===== config.mk =====
export PLATFORM = asap7
export DESIGN_NAME = elastic_pipe_stage
export DESIGN_NICKNAME = d
export VERILOG_FILES = /design/src/rtl/elastic_pipe_stage.sv
export SDC_FILE = /design/constraint.sdc
export NUM_CORES = 1
export LEC_CHECK = 0
export BUFFER_PORTS_ARGS = -buffer_cell BUFx2_ASAP7_75t_R
export CAP_MARGIN = 20
export CELL_PAD_IN_SITES_DETAIL_PLACEMENT = 1
export CELL_PAD_IN_SITES_GLOBAL_PLACEMENT = 2
export CORE_MARGIN = 1
export CORE_UTILIZATION = 40
export CORNER = TC
export DETAILED_ROUTE_END_ITERATION = 12
export PLACE_DENSITY_LB_ADDON = 0.1
export SLEW_MARGIN = 20
export SYNTH_ARGS = -nofsm -noshare
export SYNTH_HDL_FRONTEND = slang
export SYNTH_SLANG_ARGS = --single-unit

===== constraint.sdc =====
# times in ps, capacitances in fF
create_clock -name clk -period 706 [get_ports clk]
set_input_delay 211.8 -clock clk [delete_from_list [all_inputs] [get_ports clk]]
set_output_delay 211.8 -clock clk [all_outputs]
set_load 5 [all_outputs]

===== src/rtl/elastic_pipe_stage.sv =====
// Generic pipeline stage register with valid/ready handshake and a 2-entry skid buffer.
// Payload is opaque; flush kills held entries and counts them in a saturating counter.
module elastic_pipe_stage #(
   parameter int DATA_W         = 32,
   parameter bit CLEAR_ON_FLUSH = 1'b1,
   parameter int KILL_CNT_W     = 8
) (
   input  logic                  clk,
   input  logic                  reset,
   input  logic                  stall,
   input  logic                  flush,
   input  logic                  in_valid,
   output logic                  in_ready,
   input  logic [DATA_W-1:0]     in_data,
   output logic                  out_valid,
   input  logic                  out_ready,
   output logic [DATA_W-1:0]     out_data,
   output logic [1:0]            occupancy,
   output logic [KILL_CNT_W-1:0] kill_cnt
);

   // Handshake: a beat moves when valid and ready are both high at the rising edge;
   // valid never waits on ready, and in_ready depends only on registered state.
   typedef enum logic [1:0] {
      ST_EMPTY = 2'd0,
      ST_FULL  = 2'd1,
      ST_SKID  = 2'd2
   } state_t;

   state_t                state, state_nxt;
   logic [DATA_W-1:0]     main_q, main_nxt;
   logic [DATA_W-1:0]     skid_q, skid_nxt;
   logic [KILL_CNT_W-1:0] kill_q, kill_nxt;
   logic [KILL_CNT_W:0]   kill_sum;
   logic                  in_fire;
   logic                  out_fire;

   assign in_ready  = (state != ST_SKID);
   assign out_valid = (state != ST_EMPTY);
   assign out_data  = main_q;
   assign kill_cnt  = kill_q;
   assign in_fire   = in_valid & in_ready;
   assign out_fire  = out_valid & out_ready & ~stall;

   always_comb begin
      occupancy = 2'd0;
      case (state)
         ST_FULL: occupancy = 2'd1;
         ST_SKID: occupancy = 2'd2;
         default: occupancy = 2'd0;
      endcase
   end

   // One spare bit absorbs the carry so saturation is a simple compare.
   assign kill_sum = {1'b0, kill_q} + (KILL_CNT_W+1)'(occupancy);

   always_comb begin
      state_nxt = state;
      main_nxt  = main_q;
      skid_nxt  = skid_q;
      kill_nxt  = kill_q;
      if (flush) begin
         state_nxt = ST_EMPTY;
         if (kill_sum > {1'b0, {KILL_CNT_W{1'b1}}})
            kill_nxt = {KILL_CNT_W{1'b1}};
         else
            kill_nxt = kill_sum[KILL_CNT_W-1:0];
         if (CLEAR_ON_FLUSH) begin
            main_nxt = '0;
            skid_nxt = '0;
         end
      end else begin
         case (state)
            ST_EMPTY: begin
               if (in_fire) begin
                  state_nxt = ST_FULL;
                  main_nxt  = in_data;
               end
            end
            ST_FULL: begin
               if (in_fire && out_fire) begin
                  main_nxt = in_data;
               end else if (in_fire) begin
                  state_nxt = ST_SKID;
                  skid_nxt  = in_data;
               end else if (out_fire) begin
                  state_nxt = ST_EMPTY;
               end
            end
            ST_SKID: begin
               if (out_fire) begin
                  state_nxt = ST_FULL;
                  main_nxt  = skid_q;
               end
            end
            default: state_nxt = ST_EMPTY;
         endcase
      end
   end

   always_ff @(posedge clk or posedge reset) begin
      if (reset) begin
         state  <= ST_EMPTY;
         main_q <= '0;
         skid_q <= '0;
         kill_q <= '0;
      end else begin
         state  <= state_nxt;
         main_q <= main_nxt;
         skid_q <= skid_nxt;
         kill_q <= kill_nxt;
      end
   end

endmodule


==> results of run 1 <==
## routing by layer
layer / vias to the layer above / share of wire
M7: - / 0
M6: 0 / 0
M5: 0 / 0.043
M4: 56 / 0.067
M3: 203 / 0.48
M2: 2226 / 0.41
M1: 1502 / -
## worst register-to-register path: cells and delay by family (launching register included)
kind / cells / stage delay [ps]
AOI/OAI and AO/OA: 3 / 180
buffers and inverters: 1 / 68
DFF: 1 / 129
## path summary, 6_finish.rpt
| path | start | endpoint | slack (ps) |
|---|---|---|---|
| setup reg to reg | state[0] | out_data[29] | 324 |
| min in group asynchronous | reset | out_data[20] | 155 |
| max in group asynchronous | reset | skid_q[1] | 441 |
| hold / removal | kill_cnt[7] | kill_cnt[7] | 62 |
| hold reg to reg | kill_cnt[7] | kill_cnt[7] | 62 |
| setup / recovery | state[0] | in_ready | 140 |
## metrics by stage
stage	hold slack, ps	util	instance area, µm²	std cells	power, W
global route	63.0	0.496	67.2	622	0.000319
detailed placement	62.2	0.481	65.2	606	0.000217
finish	61.6	0.496	67.2	622	0.000306
CTS	61.7	0.496	67.2	622	0.000310
global placement	62.2	0.477	64.5	603	0.000215
floorplan	58.8	-	57.9	457	0.000192
## cell families after synthesis
kind of cell / synth area share
compound gates: 0.222
simple gates: 0.167
buf+inv: 0.0915
flops: 0.513
xor+xnor: 0.00587
other cells: 0.000800
## sequential cells by signal, summed over array words and instances (netlist names)
name / count
state: 2
skid_q: 32
out_data: 32
kill_cnt: 8
## layout make-up
class                      count  area share
sequential                    74       0.417
tie                           74      0.0482
timing repair buffer          88       0.103
clock buffer                  16      0.0297
inverter                      65      0.0432
multi-input combinational    219       0.321
tap                           86      0.0373
## power breakdown
| part | leakage (nW) | switching (W) | internal [W] | total (W) |
|---|---|---|---|---|
| clock | 2.54 | 0.0000418 | 0.0000515 | 0.0000933 |
| combinational | 29.2 | 0.0000565 | 0.0000397 | 0.0000962 |
| sequential | 11.5 | 0.0000130 | 0.000104 | 0.000117 |
| total | 43.3 | 0.000111 | 0.000195 | 0.000306 |
## cell usage in the layout (no fill, tap or decap), drive strengths merged
cell	netlist	layout
OA21	5	5
XNOR2	2	2
INV	65	65
OAI21	3	3
AO22	18	18
OA211	29	29
TIEHI	1	74
AO21	56	56
AND4	1	1
AO221	1	1
DFFASRHQN	74	74
NOR3	1	1
AND2	20	20
AOI221	1	1
AO32	1	1
AOI21	1	1
OR4	3	3
NAND2	19	19
NOR2	16	16
OR3	4	4
AND3	37	37
OR2	1	1
BUF	25	104
==> results.sh, run 1 <==
export IMPL_status="complete, no violations"
export IMPL_wl_um=1200
export IMPL_m2Wirelength_um=486
export IMPL_synth_largest_area_cell="DFFASRHQNx1"
export IMPL_htreeDepth=3
export IMPL_finalNetCount=569
export IMPL_synth_seq_cells=74
export IMPL_synth_area_um2=54.7
export IMPL_clk_pin_slew_worst_paths_ps=23
export IMPL_skew_ps=3.27
export IMPL_grt_max_degree=50
export IMPL_synthFlopType="DFFASRHQNx1"
export IMPL_synthTopCellsByCount="DFFASRHQNx1 (74), INVx1 (63), AO21x1 (53), AND3x1 (37), OA211x2 (29)"
export IMPL_critPathLaunchType="register"
export IMPL_dr_pass1_iters=3
export IMPL_syn_area_per_cell_um2=0.142
export IMPL_rsz0062_at_grt="no"
export IMPL_drt_iter0_drc=41
export IMPL_wire_per_inst_um=1.93
export IMPL_layout_min_cycle_time_ps=566
export IMPL_cp_depth=3
export IMPL_slew_viol_final=0
export IMPL_setup_slack_ps=140
export IMPL_min_path_cells=1
export IMPL_post_dp_hpwl_um=831
export IMPL_cp_cell_sequence="AND2x4 -> INVx3 -> BUFx2"
export IMPL_hold_violations=0
export IMPL_grt_overflow=0
export IMPL_root_buffer="BUFx4"
export IMPL_ys_types=30
export IMPL_dp_slack_ps=207
export IMPL_ioPinCount=82
export IMPL_rows=43
export IMPL_grtUsagem2=0.184
export IMPL_start_util=0.404
export IMPL_crit_arrival_ps=355
export IMPL_grt_busiest_layer="M2"
export IMPL_crit_path_max_fanout=49
export IMPL_reg2regPathDepth=4
export IMPL_hp_class="register to register"
export IMPL_die_h_um=13.7
export IMPL_post_cts_setup_buffer_count=0
export IMPL_cts_tree="built"
export IMPL_detail_route_antenna_nets=0
export IMPL_synthArstFlopShare=1.00
export IMPL_via_per_inst=6.41
export IMPL_fillCellCount=944
export IMPL_crit_path_max_incr_delay_ps=124
export IMPL_worst_path_max_delay_cell="DFFASRHQNx1"
export IMPL_cts_sinks=74
export IMPL_m4_length_um=80
export IMPL_max_cap_viol_count=0
export IMPL_clkLatencyLatePin_ps=63
export IMPL_ys_seq_area_frac=0.513
export IMPL_fin_crit_sh=0.802
export IMPL_crit_buf_inv=2
export IMPL_setup_tns_ps=0
export IMPL_relSlewSlack=0.341
export IMPL_gp_congestion=0.522
export IMPL_fmax_mhz=1770
export IMPL_leakagePower_nw=43.3
export IMPL_final_layout_size_suffix_gt1_frac=0.313
export IMPL_tightestPinTransition_ps=211
export IMPL_multi_input_comb_area_um2=21.6
export IMPL_ys_warn_count=1
export IMPL_die_x_um=13.7
export IMPL_drc=0
export IMPL_syn_inst=384
export IMPL_setup_viol=0
export IMPL_grt_pass1_vias=4050
export IMPL_crit_type="register to primary output"
export IMPL_track_usage=0.0813
export IMPL_critPathTopFamily="flip-flops"
export IMPL_cts_hold_buf=0
export IMPL_use_m4=0.0210
export IMPL_cts_buffer_depth=2
export IMPL_cts_buffers=9
export IMPL_ys_top_cells_by_area="DFFASRHQNx1 (51%), AO21x1 (8.5%), OA211x2 (6.2%)"
export IMPL_num_vias=3987
export IMPL_cts_resized_gates=0
export IMPL_power_density_nw_per_um2=4560
export IMPL_grt_pass1_wl_um=1990
export IMPL_core_area_um2=135
export IMPL_regArea_um2=28.1
export IMPL_cp_end_kind="primary output"
export IMPL_m3_usage=0.158
export IMPL_area_growth_pct=22.9
export IMPL_port_buffers=81
export IMPL_wl_m3_um=581
export IMPL_antennaDiodeCount=0
export IMPL_synth_top_area_frac=0.513
export IMPL_synth_most_common_cell="DFFASRHQNx1"
export IMPL_die_area_um2=187
export IMPL_peakVddDrop_v=0.00176
export IMPL_required_ps=494
No activity file was read; power rests on OpenSTA's default activity.
==> run 2: changes to the inputs <==
- ABC_AREA: default -> 1
- CORE_UTILIZATION: 40 -> 34
- clock period: 706 -> 510 ps (I/O delays scaled with it)
==> run 2 against run 1 <==
Effect of this change:
- flip-flop and latch count is the same
- utilization shrank 8.6 points
- register-to-register slack lost 160 ps
- total power up 65%
- worst hold slack lost 6.0 ps
- sequential share of layout area shrank 3.1 points
- combinational power increased by 120%
- clock power increased by 11%
- via count increased by 4.2%
- cell count rose by 10%
- worst setup slack worse by 50 ps
==> results.sh, run 2 <==
export IMPL_grt_overflow=0
export IMPL_crit_path_max_fanout=12
export IMPL_cts_tree="built"
export IMPL_ys_top_cells_by_area="DFFASRHQNx1 (46%), OAI21x1 (9.8%), INVx1 (6.0%)"
export IMPL_setup_tns_ps=0
export IMPL_peakVddDrop_v=0.00173
export IMPL_relSlewSlack=0.460
export IMPL_ys_seq_area_frac=0.455
export IMPL_hold_ws_ps=55.6
export IMPL_p_seq_frac=0.378
export IMPL_dr_pass1_iters=2
export IMPL_p_comb_frac=0.417
export IMPL_gp_congestion=0.512
export IMPL_start_util=0.348
export IMPL_p_clk_frac=0.206
export IMPL_critPathTopFamily="flip-flops"
export IMPL_crit_type="register to primary output"
export IMPL_htreeDepth=3
export IMPL_synth_largest_area_cell="DFFASRHQNx1"
export IMPL_synthTopCellsByCount="INVx1 (85), DFFASRHQNx1 (74), OAI21x1 (52), AO21x1 (39), NAND2x1 (38)"
export IMPL_synth_top_area_frac=0.455
export IMPL_fmax_mhz=2380
export IMPL_setup_slack_ps=89.6
export IMPL_dp_slack_ps=118
export IMPL_grt_pass1_vias=4273
export IMPL_wire_per_inst_um=1.88
export IMPL_numPlacedInstances=674
export IMPL_status="complete, no violations"
export IMPL_via_per_inst=6.06
export IMPL_max_cap_viol_count=0
export IMPL_grt_pass1_wl_um=2100
export IMPL_wl_um=1290
export IMPL_synth_area_um2=61.6
export IMPL_crit_path_max_incr_delay_ps=92
export IMPL_die_area_um2=239
export IMPL_setup_viol=0
export IMPL_cts_sinks=74
export IMPL_ys_types=27
export IMPL_die_h_um=15.5
export IMPL_track_usage=0.0689
export IMPL_ioPinCount=82
export IMPL_ys_warn_count=1
export IMPL_synth_most_common_cell="INVx1"
export IMPL_cts_buffer_depth=2
export IMPL_cts_resized_gates=0
export IMPL_cts_hold_buf=0
export IMPL_p_sw_frac=0.449
export IMPL_grt_max_degree=60
export IMPL_post_dp_hpwl_um=885
export IMPL_power_density_nw_per_um2=6960
export IMPL_fin_crit_sh=0.824
export IMPL_clk_pin_slew_worst_paths_ps=22
export IMPL_reg2reg_setup_slack_ps=163
export IMPL_slew_viol_final=0
export IMPL_critPathLaunchType="register"
export IMPL_cp_end_kind="primary output"
export IMPL_synth_seq_cells=74
export IMPL_rows=49
export IMPL_post_cts_setup_buffer_count=0
export IMPL_area_growth_pct=17.9
export IMPL_required_ps=357
export IMPL_hold_violations=0
export IMPL_synthFlopType="DFFASRHQNx1"
export IMPL_p_switching_w=0.000227
export IMPL_num_vias=4155
export IMPL_rsz0062_at_grt="no"
export IMPL_final_layout_size_suffix_gt1_frac=0.202
export IMPL_final_common_cell="INVx1"
export IMPL_antennaDiodeCount=0
export IMPL_syn_inst=442
export IMPL_tightestPinTransition_ps=173
export IMPL_die_x_um=15.5
export IMPL_syn_area_per_cell_um2=0.139
export IMPL_skew_ps=3.16
export IMPL_crit_arrival_ps=267
export IMPL_drt_iter0_drc=52
export IMPL_fin_util=0.410
export IMPL_leakagePower_nw=45.1
export IMPL_finalNetCount=625
export IMPL_layout_min_cycle_time_ps=420
export IMPL_crit_buf_inv=2
export IMPL_final_cell_mix="INVx1 (83), BUFx2 (82), DFFASRHQNx1 (74), TIEHIx1 (74), OAI21x1 (52)"
export IMPL_core_area_um2=177
export IMPL_internal_power_w=0.000279
export IMPL_root_buffer="BUFx4"
export IMPL_synthArstFlopShare=1.00
export IMPL_port_buffers=81
export IMPL_fin_cells=686
export IMPL_drc=0
export IMPL_clkLatencyLatePin_ps=62
export IMPL_worst_path_max_delay_cell="DFFASRHQNx1"
export IMPL_detail_route_antenna_nets=0
export IMPL_hp_class="register to register"
export IMPL_cts_buffers=9
export IMPL_cp_cell_sequence="NAND2x2 -> INVx2 -> BUFx2"
==> run 2: metrics by stage <==
stage | power, W | area, µm²
2_1_floorplan | 0.000372 | 64.8
3_3_place_gp | 0.000407 | 71.3
3_5_place_dp | 0.000409 | 71.3
4_1_cts | 0.000514 | 72.7
5_1_grt | 0.000529 | 72.7
6_report | 0.000506 | 72.7
==> run 2: power by group through the flow <==
stage / Combinational [W] / Clock (W) / Sequential, W
2_1_floorplan: 0.000181 / 0 / 0.000191
3_3_place_gp: 0.000212 / 0 / 0.000195
3_5_place_dp: 0.000214 / 0 / 0.000196
4_1_cts: 0.000214 / 0.000108 / 0.000192
5_1_grt: 0.000223 / 0.000113 / 0.000194
6_report: 0.000211 / 0.000104 / 0.000191
==> run 2: layout make-up <==
cell class	count	area [µm²]
Tie cell	74	3.24
Sequential cell	74	28.1
Multi-Input combinational cell	249	26.3
Timing Repair Buffer	90	6.87
Fill cell	1162	104
Clock buffer	12	1.37
Tap cell	98	2.86
Inverter	89	3.99
==> run 2: kinds of logic after synthesis <==
kind of cell | after synthesis | synth area share
compound gates | 132 | 0.243
buf+inv | 118 | 0.118
simple gates | 115 | 0.179
flops | 74 | 0.455
xor+xnor | 2 | 0.00520
other cells | 1 | 0.000710
==> run 2: metal layers <==
metal  wire length [µm]  track usage  share of wire
M2                  544        0.153           0.42
M3                  614        0.135           0.48
M4                   67       0.0197          0.052
M5                   63       0.0308          0.049
M6                    0            0              0
M7                    0            0              0
==> run 2: worst paths after layout <==
check / cells after the start / endpoint / from
min reg2reg: 1 / out_data[18] / out_data[18]
max in group asynchronous: 3 / kill_cnt[5] / reset
max: 3 / occupancy[1] / state[0]
min: 1 / out_data[18] / out_data[18]
min in group asynchronous: 2 / out_data[20] / reset
max reg2reg: 7 / out_data[17] / state[0]
==> run 3: changes to the inputs <==
- ABC_AREA: 1 -> 0
- CORE_UTILIZATION: 34 -> 37
- clock period: 510 -> 401 ps (I/O delays scaled with it)
==> run 3 against run 2 <==
Effect of this change:
- count of clock-buffer cells in the layout up 1
- worst setup slack lost 75 ps
- die area is 16% lower
- non-clock buffer count stayed put
- sequential power increased by 7%
- register-to-register slack got worse by 85 ps
- clock skew up 0.46 ps
==> results.sh, run 3 (same netlist as run 1, synthesis figures left out) <==
export IMPL_core_area_um2=144
export IMPL_wire_per_inst_um=1.98
export IMPL_cts_buffers=9
export IMPL_track_usage=0.0794
export IMPL_crit_type="register to primary output"
export IMPL_fmax_mhz=2590
export IMPL_cts_buffer_depth=2
export IMPL_num_vias=4075
export IMPL_relSlewSlack=0.640
export IMPL_final_cell_mix="BUFx2 (83), DFFASRHQNx1 (74), TIEHIx1 (74), INVx1 (62), AO21x1 (53)"
export IMPL_power_density_nw_per_um2=7620
export IMPL_cts_sinks=74
export IMPL_required_ps=281
export IMPL_cts_hold_buf=0
export IMPL_p_seq_frac=0.403
export IMPL_setup_viol=0
export IMPL_critPathLaunchType="register"
export IMPL_crit_path_max_incr_delay_ps=72
export IMPL_slew_viol_final=0
export IMPL_final_layout_size_suffix_gt1_frac=0.312
export IMPL_cp_cell_sequence="BUFx3 -> INVx1 -> AND2x2 -> BUFx2"
export IMPL_cts_tree="built"
export IMPL_p_clk_frac=0.260
export IMPL_hp_class="register to register"
export IMPL_grt_overflow=0
export IMPL_grt_max_degree=52
export IMPL_root_buffer="BUFx4"
export IMPL_cp_depth=4
export IMPL_ioPinCount=82
export IMPL_grt_pass1_wl_um=1970
export IMPL_worstHoldStart="kill_cnt[7]"
export IMPL_port_buffers=81
export IMPL_clkLatencyLatePin_ps=63
export IMPL_fillCellCount=990
export IMPL_antennaDiodeCount=0
export IMPL_tightestPinTransition_ps=115
export IMPL_rows=44
export IMPL_cp_end_kind="primary output"
export IMPL_area_growth_pct=21.7
export IMPL_detail_route_antenna_nets=0
export IMPL_layout_min_cycle_time_ps=386
export IMPL_crit_path_max_fanout=21
export IMPL_critPathTopFamily="buffers and inverters"
export IMPL_finalNetCount=571
export IMPL_drt_iter0_drc=100
export IMPL_peakVddDrop_v=0.00174
export IMPL_r2r_end="out_data[19]"
export IMPL_internal_power_w=0.000314
export IMPL_reg2reg_setup_slack_ps=78
export IMPL_fin_cells=623
export IMPL_cts_resized_gates=0
export IMPL_p_comb_frac=0.337
export IMPL_p_sw_frac=0.380
export IMPL_reg2regPathDepth=7
export IMPL_worst_path_max_delay_cell="DFFASRHQNx1"
export IMPL_die_area_um2=200
export IMPL_p_switching_w=0.000193
export IMPL_die_x_um=14.2
export IMPL_setup_slack_ps=14.8
export IMPL_crit_buf_inv=3
export IMPL_rsz0062_at_grt="no"
export IMPL_hold_violations=0
export IMPL_whs_endpoint="kill_cnt[7]"
export IMPL_skew_ps=3.62
export IMPL_final_common_cell="BUFx2"
export IMPL_wl_um=1230
export IMPL_gp_congestion=0.509
export IMPL_post_cts_setup_buffer_count=0
export IMPL_start_util=0.380
export IMPL_m2Wirelength_um=493
export IMPL_grt_pass1_vias=4004
export IMPL_setup_tns_ps=0
export IMPL_leakagePower_nw=42.4
export IMPL_wl_m3_um=586
export IMPL_r2r_start="state[1]"
export IMPL_htreeDepth=3
export IMPL_max_cap_viol_count=0
export IMPL_min_path_cells=1
export IMPL_fin_crit_sh=0.963
export IMPL_dp_slack_ps=44.9
export IMPL_post_dp_hpwl_um=812
export IMPL_via_per_inst=6.54
export IMPL_numPlacedInstances=610
export IMPL_status="complete, no violations"
export IMPL_clk_pin_slew_worst_paths_ps=22
export IMPL_m4_length_um=101
export IMPL_dr_pass1_iters=2
export IMPL_drc=0
export IMPL_die_h_um=14.2
export IMPL_crit_arrival_ps=266
-- run 3: how the worst max path moves through the flow --
stage,slack (ps),to,start
after floorplan,89,kill_cnt[0],reset
after global placement,45,out_data[17],stall
after detailed placement,45,out_data[17],stall
after CTS,12,occupancy[0],state[0]
after global routing,2,occupancy[0],state[0]
final,15,occupancy[0],state[0]
-- run 3: power by group through the flow --
stage | registers (W) | clock network, W | logic [W]
after global routing | 0.000206 | 0.000143 | 0.000181
after global placement | 0.000209 | 0 | 0.000171
final | 0.000204 | 0.000132 | 0.000171
after floorplan | 0.000206 | 0 | 0.000133
after detailed placement | 0.000209 | 0 | 0.000172
after CTS | 0.000204 | 0.000136 | 0.000173
-- run 3: cell type report --
class	count	area, µm²	area share
tap	88	2.57	0.0386
sequential	74	28.1	0.421
inverter	65	2.90	0.0436
clock buffer	13	1.41	0.0212
timing repair buffer	90	6.81	0.102
tie	74	3.24	0.0486
multi-input combinational	219	21.6	0.324
-- run 3: layer usage --
| metal | share of wire | vias up | global-route usage |
|---|---|---|---|
| M2 | 0.40 | 2298 | 0.183 |
| M3 | 0.48 | 214 | 0.153 |
| M5 | 0.041 | 2 | 0.0309 |
| M7 | 0 | - | 0 |
| M6 | 0 | 0 | 0 |
| M1 | - | 1503 | - |
| M4 | 0.082 | 58 | 0.0248 |
-- run 3: per-stage QoR --
step / total power [W] / hold WS, ps / cell area (µm²) / utilization
after floorplan: 0.000339 / 58.8 / 57.9 / -
after CTS: 0.000513 / 61.6 / 66.6 / 0.463
after detailed placement: 0.000381 / 62.0 / 65.1 / 0.453
after global routing: 0.000530 / 63.9 / 66.6 / 0.463
after global placement: 0.000380 / 61.7 / 65.1 / 0.453
final: 0.000507 / 61.3 / 66.6 / 0.463
-- run 3: worst reg2reg max path, delay by kind of cell (launching register included) --
family / cells / stage delay [ps]
buffers and inverters: 3 / 105
flip-flops: 1 / 88
AND/OR/NAND/NOR: 2 / 73
AO/OA/AOI/OAI: 2 / 41
